===== src/rtl/nco_wave_sequencer.sv =====
// -----------------------------------------------------------------------------
// nco_wave_sequencer
//
// Plays a small programmable step table onto the NCO waveform select. Each
// entry holds a select code and a dwell time in clock cycles. A started
// sequence drives the entries in order, holding each for max(dwell,1) cycles.
// It then pulses done for one cycle and returns the select to IDLE_SEL.
//
// Optional feature (macro NCO_SEQ_LOOP_EN):
//   Adds input loop_en, which is latched at start. When it is set, the last
//   step wraps back to entry 0 instead of finishing. The sequence then runs
//   until abort or reset.
//
// Ports:
//   clk         rising-edge clock
//   rst_n       synchronous active-low reset (table contents are kept)
//   cfg_we      table write enable, honoured only while idle
//   cfg_addr    table entry to write
//   cfg_sel     select code for the entry
//   cfg_dwell   dwell cycles for the entry (0 behaves as 1)
//   num_steps   entries to play, sampled at start, clamped to DEPTH
//   start       level-sampled start request, accepted only in IDLE
//   abort       stops a running sequence on the next edge
//   loop_en     (NCO_SEQ_LOOP_EN only) repeat the sequence until aborted
//   signal_out  select driven to the NCO
//   sel_valid   high while a table step is driven
//   step_idx    index of the current step
//   busy        high while the sequence runs
//   done        one-cycle pulse on normal completion
// -----------------------------------------------------------------------------
module nco_wave_sequencer #(
  parameter int unsigned SEL_W    = 3,
  parameter int unsigned DEPTH    = 8,
  parameter int unsigned DWELL_W  = 16,
  parameter int unsigned IDLE_SEL = 0,
  localparam int unsigned AW      = $clog2(DEPTH),
  localparam int unsigned NW      = AW + 1
) (
  input  logic               clk,
  input  logic               rst_n,
  input  logic               cfg_we,
  input  logic [AW-1:0]      cfg_addr,
  input  logic [SEL_W-1:0]   cfg_sel,
  input  logic [DWELL_W-1:0] cfg_dwell,
  input  logic [NW-1:0]      num_steps,
  input  logic               start,
  input  logic               abort,
`ifdef NCO_SEQ_LOOP_EN
  input  logic               loop_en,
`endif
  output logic [SEL_W-1:0]   signal_out,
  output logic               sel_valid,
  output logic [AW-1:0]      step_idx,
  output logic               busy,
  output logic               done
);

  typedef enum logic [1:0] {ST_IDLE, ST_RUN, ST_DONE} state_e;

  typedef struct packed {
    logic [SEL_W-1:0]   sel;
    logic [DWELL_W-1:0] dwell;
  } entry_t;

  localparam logic [SEL_W-1:0]   IDLE_CODE = SEL_W'(IDLE_SEL);
  localparam logic [NW-1:0]      DEPTH_N   = NW'(DEPTH);
  localparam logic [DWELL_W-1:0] ONE_CYC   = DWELL_W'(1);

  // A dwell of zero still shows the step for one cycle.
  function automatic logic [DWELL_W-1:0] hold_of(input entry_t e);
    return (e.dwell == '0) ? ONE_CYC : e.dwell;
  endfunction

  entry_t             tbl_q [DEPTH];

  state_e             state_q, state_d;
  logic [SEL_W-1:0]   sel_q, sel_d;
  logic               valid_q, valid_d;
  logic               busy_q, busy_d;
  logic               done_q, done_d;
  logic [AW-1:0]      idx_q, idx_d;
  logic [DWELL_W-1:0] cnt_q, cnt_d;
  logic [NW-1:0]      n_q, n_d;
  logic               loop_q, loop_d;

  logic               tbl_we;
  logic               last_step;
  logic [AW-1:0]      nxt_idx;
  entry_t             nxt_entry;
  entry_t             first_entry;

  // The table is writable only while idle, so a running sequence never sees
  // its own entries change underneath it.
  assign tbl_we      = cfg_we && (state_q == ST_IDLE);

  // n is at least 1 while running, so n-1 fits in the index width.
  assign last_step   = ({1'b0, idx_q} == (n_q - NW'(1)));
  assign nxt_idx     = last_step ? '0 : (idx_q + AW'(1));
  assign nxt_entry   = tbl_q[nxt_idx];
  assign first_entry = tbl_q[0];

  // NOTE: the step table has no reset; it is plain storage that software
  // programs before use, and leaving it unreset keeps it mappable to RAM.
  always_ff @(posedge clk) begin
    if (tbl_we) begin
      tbl_q[cfg_addr] <= {cfg_sel, cfg_dwell};
    end
  end

  always_comb begin
    // NOTE: every variable gets a default first, so no path through the case
    // leaves one unassigned and no latch is inferred.
    state_d = state_q;
    sel_d   = sel_q;
    valid_d = valid_q;
    busy_d  = busy_q;
    done_d  = 1'b0;
    idx_d   = idx_q;
    cnt_d   = cnt_q;
    n_d     = n_q;
    loop_d  = loop_q;

    unique case (state_q)
      ST_IDLE: begin
        if (start && !abort && (num_steps != '0)) begin
          state_d = ST_RUN;
          n_d     = (num_steps > DEPTH_N) ? DEPTH_N : num_steps;
`ifdef NCO_SEQ_LOOP_EN
          loop_d  = loop_en;
`else
          loop_d  = 1'b0;
`endif
          idx_d   = '0;
          sel_d   = first_entry.sel;
          cnt_d   = hold_of(first_entry);
          valid_d = 1'b1;
          busy_d  = 1'b1;
        end
      end

      ST_RUN: begin
        if (abort) begin
          state_d = ST_IDLE;
          sel_d   = IDLE_CODE;
          valid_d = 1'b0;
          busy_d  = 1'b0;
          idx_d   = '0;
          cnt_d   = '0;
        end else if (cnt_q <= ONE_CYC) begin
          if (!last_step || loop_q) begin
            // Next entry (or entry 0 on a wrap) loads on this same edge,
            // so there is no gap cycle between steps.
            idx_d = nxt_idx;
            sel_d = nxt_entry.sel;
            cnt_d = hold_of(nxt_entry);
          end else begin
            state_d = ST_DONE;
            done_d  = 1'b1;
            sel_d   = IDLE_CODE;
            valid_d = 1'b0;
            busy_d  = 1'b0;
            idx_d   = '0;
            cnt_d   = '0;
          end
        end else begin
          cnt_d = cnt_q - ONE_CYC;
        end
      end

      ST_DONE: begin
        // start and abort are both ignored here; done still pulses.
        state_d = ST_IDLE;
      end

      default: begin
        state_d = ST_IDLE;
        sel_d   = IDLE_CODE;
        valid_d = 1'b0;
        busy_d  = 1'b0;
        idx_d   = '0;
        cnt_d   = '0;
      end
    endcase
  end

  // NOTE: sequential state uses non-blocking assignments only, so every flop
  // samples its _d value from before the edge, whatever the statement order.
  always_ff @(posedge clk) begin
    if (!rst_n) begin
      state_q <= ST_IDLE;
      sel_q   <= IDLE_CODE;
      valid_q <= 1'b0;
      busy_q  <= 1'b0;
      done_q  <= 1'b0;
      idx_q   <= '0;
      cnt_q   <= '0;
      n_q     <= '0;
      loop_q  <= 1'b0;
    end else begin
      state_q <= state_d;
      sel_q   <= sel_d;
      valid_q <= valid_d;
      busy_q  <= busy_d;
      done_q  <= done_d;
      idx_q   <= idx_d;
      cnt_q   <= cnt_d;
      n_q     <= n_d;
      loop_q  <= loop_d;
    end
  end

  assign signal_out = sel_q;
  assign sel_valid  = valid_q;
  assign step_idx   = idx_q;
  assign busy       = busy_q;
  assign done       = done_q;

endmodule


===== config.mk =====
export PLATFORM = asap7
export DESIGN_NAME = nco_wave_sequencer
export DESIGN_NICKNAME = d
export VERILOG_FILES = /design/src/rtl/nco_wave_sequencer.sv
export SDC_FILE = /design/constraint.sdc
export NUM_CORES = 1
export LEC_CHECK = 0
export BUFFER_PORTS_ARGS = -buffer_cell BUFx2_ASAP7_75t_R
export CORE_UTILIZATION = 50
export CORNER = TC
export CTS_BUF_LIST = BUFx8_ASAP7_75t_R
export CTS_CLUSTER_SIZE = 20
export DETAILED_ROUTE_END_ITERATION = 12
export PLACE_DENSITY = 0.8
export SETUP_SLACK_MARGIN = 30.0
export SLEW_MARGIN = 20
export SYNTH_ARGS = -nofsm -noshare
export SYNTH_HDL_FRONTEND = slang
export SYNTH_SLANG_ARGS = --single-unit

===== constraint.sdc =====
# times in ps, capacitances in fF
create_clock -name clk -period 430 [get_ports clk]
set_input_delay 21.5 -clock clk [delete_from_list [all_inputs] [get_ports clk]]
set_output_delay 21.5 -clock clk [all_outputs]
set_load 2 [all_outputs]

Word level (Yosys, flattened, before mapping)
Memories as Yosys holds them, arrays and structs flattened.
Index checks and enable logic that the tools add are counted.
{"block": "word_totals", "in_bits": 31, "memories": 1, "register_bits": 30, "word_cells": 70, "ram_bits": 152, "output_inout_bits": 9}
{"memory": "tbl_q", "depth": 8, "word_bits": 19, "read_ports": 2, "rd_ports_with_merged_regs": 0, "write_ports": 1, "line": "74", "rtl": "entry_t tbl_q [DEPTH];"}
{"block": "op_classes", "n_lt_le_gt_ge": 2, "n_reduce_logical": 15, "n_bitwise": 4, "n_eq_ne": 6, "n_mux": 32, "add_sub_neg": 3}
{"operator": "$mux 16", "n": 6}
{"operator": "$pmux 16 s3", "n": 1}
{"operator": "$logic_not 16->1", "n": 2}
{"operator": "$mux 3", "n": 9}
{"operator": "$pmux 3 s3", "n": 2}
{"operator": "$le 16x1->1 const B", "n": 1}
{"operator": "$sub 16x1->16 const B", "n": 1}
{"operator": "$mux 2", "n": 4}
{"operator": "$mux 1", "n": 7}
{"operator": "$ne 3x3->1 const B", "n": 2}
{"operator": "$reduce_and 3->1", "n": 2}
{"operator": "$eq 3x4->1", "n": 1}
{"operator": "$gt 4x4->1 const B", "n": 1}
{"operator": "$mux 4", "n": 1}
{"operator": "$not 1->1", "n": 4}
{"operator": "$pmux 2 s2", "n": 1}
{"operator": "$reduce_and 2->1", "n": 2}
{"operator": "$reduce_and 4->1", "n": 1}
{"operator": "$reduce_bool 4->1", "n": 1}
{"operator": "$reduce_or 4->1", "n": 1}
{"operator": "$sub 4x1->4 const B", "n": 1}
{"operator": "$add 3x1->3 const B", "n": 1}
{"operator": "$logic_and 1x1->1", "n": 3}
{"operator": "$pmux 1 s3", "n": 1}
{"operator": "other kinds (5)", "n": 6}

Depth between registers and ports, before layout
An unclocked memory read counts as a cell.
{"block": "logic_depth", "word_depth": 10, "mapped_depth": 12, "ltp_nobuf": 9}

Least setup slack after synthesis
Ideal clock, no wire load.
{"block": "synth_timing", "path_kind": "reg2reg", "startpoint": "register n_q[0]", "endpoint": "register cnt_q[0]", "t_required_ps": 410.3, "synth_period_minus_slack_ps": 405.2, "path_stages_with_launch": 11, "arrival_ps": 385.5, "path_buffers": 1, "setup_slack_ps": 24.8, "setup_ps": 19.7, "path_cell_list": "DFFHQNx1 > AND2x2 > OR4x1 > OA211x2 > OA21x2 > BUFx3 > AO221x1 > AO22x1 > OR5x1 > NOR3x1 > OA31x2"}
{"block": "synth_between", "elab_chain_len": 10}
{"element": "start: declaration", "line": "83", "rtl": "logic [NW-1:0] n_q, n_d;"}
{"element": "start signal: assignment", "line": "207", "rtl": "n_q <= n_d;"}
{"element": "$sub 4x1->4 (*)", "line": "97", "rtl": "assign last_step = ({1'b0, idx_q} == (n_q - NW'(1)));"}
{"element": "$eq 3x4->1 (*)", "line": "97"}
{"element": "$mux 3", "line": "98", "rtl": "assign nxt_idx = last_step ? '0 : (idx_q + AW'(1));"}
{"element": "$mem_v2 8x19"}
{"element": "$logic_not 16->1", "line": "71", "rtl": "return (e.dwell == '0) ? ONE_CYC : e.dwell;"}
{"element": "$mux 16", "line": "71"}
{"element": "$mux 16 (*)", "line": "150", "rtl": "if (!last_step || loop_q) begin"}
{"element": "$mux 16 (*)", "line": "149", "rtl": "end else if (cnt_q <= ONE_CYC) begin"}
{"element": "$mux 16 (*)", "line": "142", "rtl": "if (abort) begin"}
{"element": "$pmux 16 s3 (*)", "line": "123", "rtl": "unique case (state_q)"}
{"element": "end signal: assignment", "line": "206", "rtl": "cnt_q <= cnt_d;"}
{"element": "end: declaration", "line": "82", "rtl": "logic [DWELL_W-1:0] cnt_q, cnt_d;"}
Mark *: on every way between the ends. The rest lies on a longest branch, timed or not.
A chain may end at the register's enable or synchronous reset.

Worst setup path in the final report
{"block": "layout_timing", "startpoint": "register n_q[2]", "endpoint": "register cnt_q[0]"}
The elaborated chain is that of the path after synthesis.

==> flow_metrics.py <==
metrics = {
    "drt": {
        "ant_nets": 0,
        "drt_iter0_markers": 287,
        "dr.pass1.iters": 4,
        "avgRoutedWirePerCell_um": 2.346,
        "drcViolationCount": 0,
        "wl_um": 2710,
        "route.vias.total": 9114,
        "drt-vias-per-instance": 7.891,
    },
    "worst_hold_path": {
        "whs_path_depth": 3,
        "hp-class": "input port to register",
        "worstHoldStart": "cfg_dwell[12]",
    },
    "sta": {
        "slew-limit-headroom_pct": 54.42,
        "rsz0062_at_grt": "yes",
        "finalHoldViolations": 0,
        "min_period_ps": 402.7,
        "worst_pin_slew_ps": 145.9,
        "finClkSkew_ps": 5.240,
        "fmax_mhz": 2483,
        "fin_tns_setup_ps": 0,
        "slew_viol_final": 0,
        "post-route-period-util_pct": 93.65,
        "setup_viol": 0,
    },
    "die": {
        "ios": 40,
        "die-area_um2": 320.1,
        "die_y_um": 17.89,
        "initial_core_util_pct": 50.95,
        "coreArea_um2": 247.8,
        "core.rowCount": 58,
        "die_w_um": 17.89,
    },
    "synthesis": {
        "ys_async_sr_fraction_pct": 0,
        "synth-seq-area-share_pct": 42.04,
        "synth.most_common_cell": "AO21x1",
        "ys.flop_type": "DFFHQNx1",
        "syn_inst": 967,
        "netlist_top_cells_area": "DFFHQNx1, AO21x1, NOR2x1",
        "yosysWarnings": 1,
        "synth_area_leader_cell": "DFFHQNx1",
        "ys_seq_elements": 182,
        "syn_nets": 998,
        "synth_common_cells": "AO21x1, DFFHQNx1, NOR2x1",
        "syn_area_um2": 126.2,
        "synth_cell_types": 32,
        "synth_top_area_share_pct": 42.04,
        "syn_avg_cell_area_um2": 0.1306,
    },
    "flow_run": {
        "maxCapViolations": 0,
    },
    "cts": {
        "root_buffer": "BUFx8",
        "clk_pin_slew_worst_paths_ps": 20,
        "cts_max_path_buffers": 2,
        "cts-buffers-inserted": 17,
        "insertion_delay_ps": 66,
        "htree_levels": 4,
        "cts_sinks": 182,
        "cts_tree": "built",
    },
    "cells_and_area": {
        "design_area_um2": 139.2,
        "insertedDiodeCount": 0,
        "multi_input_comb_area_um2": 65.32,
        "drive_above_1_share_pct": 24.93,
        "nets": 1057,
        "fillers": 1237,
        "seq_area_um2": 53.07,
        "area_growth_syn_to_layout_pct": 10.26,
    },
    "worst_setup_path": {
        "cp_max_fo": 27,
        "path_class": "register to register",
        "reg2reg_from": "n_q[2]$_SDFFE_PN0P_",
        "cp.required_ps": 483,
        "setup.worst_path.start_class": "register",
        "cp-startpoint": "n_q[2]$_SDFFE_PN0P_",
        "cp.arrival_ps": 456,
        "reg2reg_depth": 9,
        "crit_path_end_kind": "register",
    },
    "pwr": {
        "power_density_nw_per_um2": 10830,
        "p_total_uw": 1508,
        "leakagePower_uw": 0.1167,
        "ir_drop_v": 0.003449,
    },
    "run_status": {
        "status": "completed",
    },
    "placed_design": {
        "dp_hpwl_um": 1812,
        "place.gp.congestion": 0.5953,
        "placed_area_um2": 130.0,
        "io_buffers": 39,
    },
    "grt": {
        "grt_pass1_vias": 8234,
        "grt_overflow": 0,
        "track_usage_pct": 10.13,
        "grt_start_max_net_pins": 39,
        "grt_pass1_wl_um": 4210,
    },
}
==> repair_timing <==
action                                  4_1_cts  5_1_grt
setup buffers                                11        8
hold buffers                                 22        0
pin swaps                                     8        8
endpoints found under the setup margin        6        8
cloned                                        1        0
endpoints found under the hold margin       155        0
resized for setup                             9        4
==> placed cells by master (no fill, tap or decap), types with 18 or more instances in the layout <==
master,netlist,final
DFFHQNx1,182,182
AND3x1,36,36
INVx1,56,58
NAND2x1,26,25
BUFx2,63,62
OA211x2,29,29
AND2x2,20,19
AO221x1,26,26
AO22x1,22,21
AO21x1,205,205
NOR2x1,161,161
OA21x2,34,34
BUFx3,6,36
BUFx8,0,18
==> sequential cells by signal, summed over array words and instances, names as in the netlist <==
register / cells
tbl_q: 152
cnt_q: 16
n_q: 4
signal_out: 3
step_idx: 3
state_q: 2
busy: 1
done: 1
==> critical path: stages (launching register included) <==
cell and delay, ps:
DFFHQNx1 60, XOR2x2 37, OR4x2 56, AO22x2 47
BUFx12f 29, AO32x1 39, OR2x2 22, OA211x2 36
AOI21x1 18, OA31x2 33
==> layer usage <==
layer  wire [um]  GRT usage, %  vias to the layer above
M2          1050         24.68                     4937
M1             -             -                     3514
M4           307         2.447                       53
M6             0             0                        0
M3          1310         20.31                      610
M5            42         1.925                        0
M7             0             0                        -
==> report_power, final <==
part | internal [uW] | switching (uW)
combinational | 225 | 161
clock | 158 | 194
sequential | 677 | 92.7
total | 1060 | 448
==> path summary, 6_finish.rpt <==
kind / slack (ps) / to
min reg2reg: 66 / busy$_SDFFE_PN0P_
max reg2reg: 27 / cnt_q[0]$_SDFFE_PN0P_
min: 3 / tbl_q[5][12]$_DFFE_PP_
max: 27 / cnt_q[0]$_SDFFE_PN0P_
==> layout make-up <==
type                            instances  area share (%)
Clock buffer                           18           2.262
Inverter                               57           1.802
Multi-Input combinational cell        656           46.93
Clock inverter                         14           1.330
Timing Repair Buffer                  112           7.123
Tap cell                              116           2.430
Sequential cell                       182           38.13
==> metrics by stage <==
stage / util [%] / setup WS [ps] / std cells / hold slack [ps]
after CTS: 55.78 / 30.10 / 1147 / 1.880
after global placement: 52.48 / 10.13 / 1081 / 57.59
final: 56.18 / 27.30 / 1155 / 3.353
after detailed placement: 52.48 / 10.35 / 1081 / 58.01
after global routing: 56.18 / 21.50 / 1155 / 0.5125
after floorplan: - / 31.94 / 967 / 29.70
==> cell families after synthesis <==
group	count (synthesis)	synth area share, %
AOI/OAI and AO/OA	366	30.17
xor gates and xnor gates	17	2.160
buffers and inverters	129	6.363
DFF	182	42.04
and+or+nand+nor	273	19.27
(Power assumes the default switching activity.)
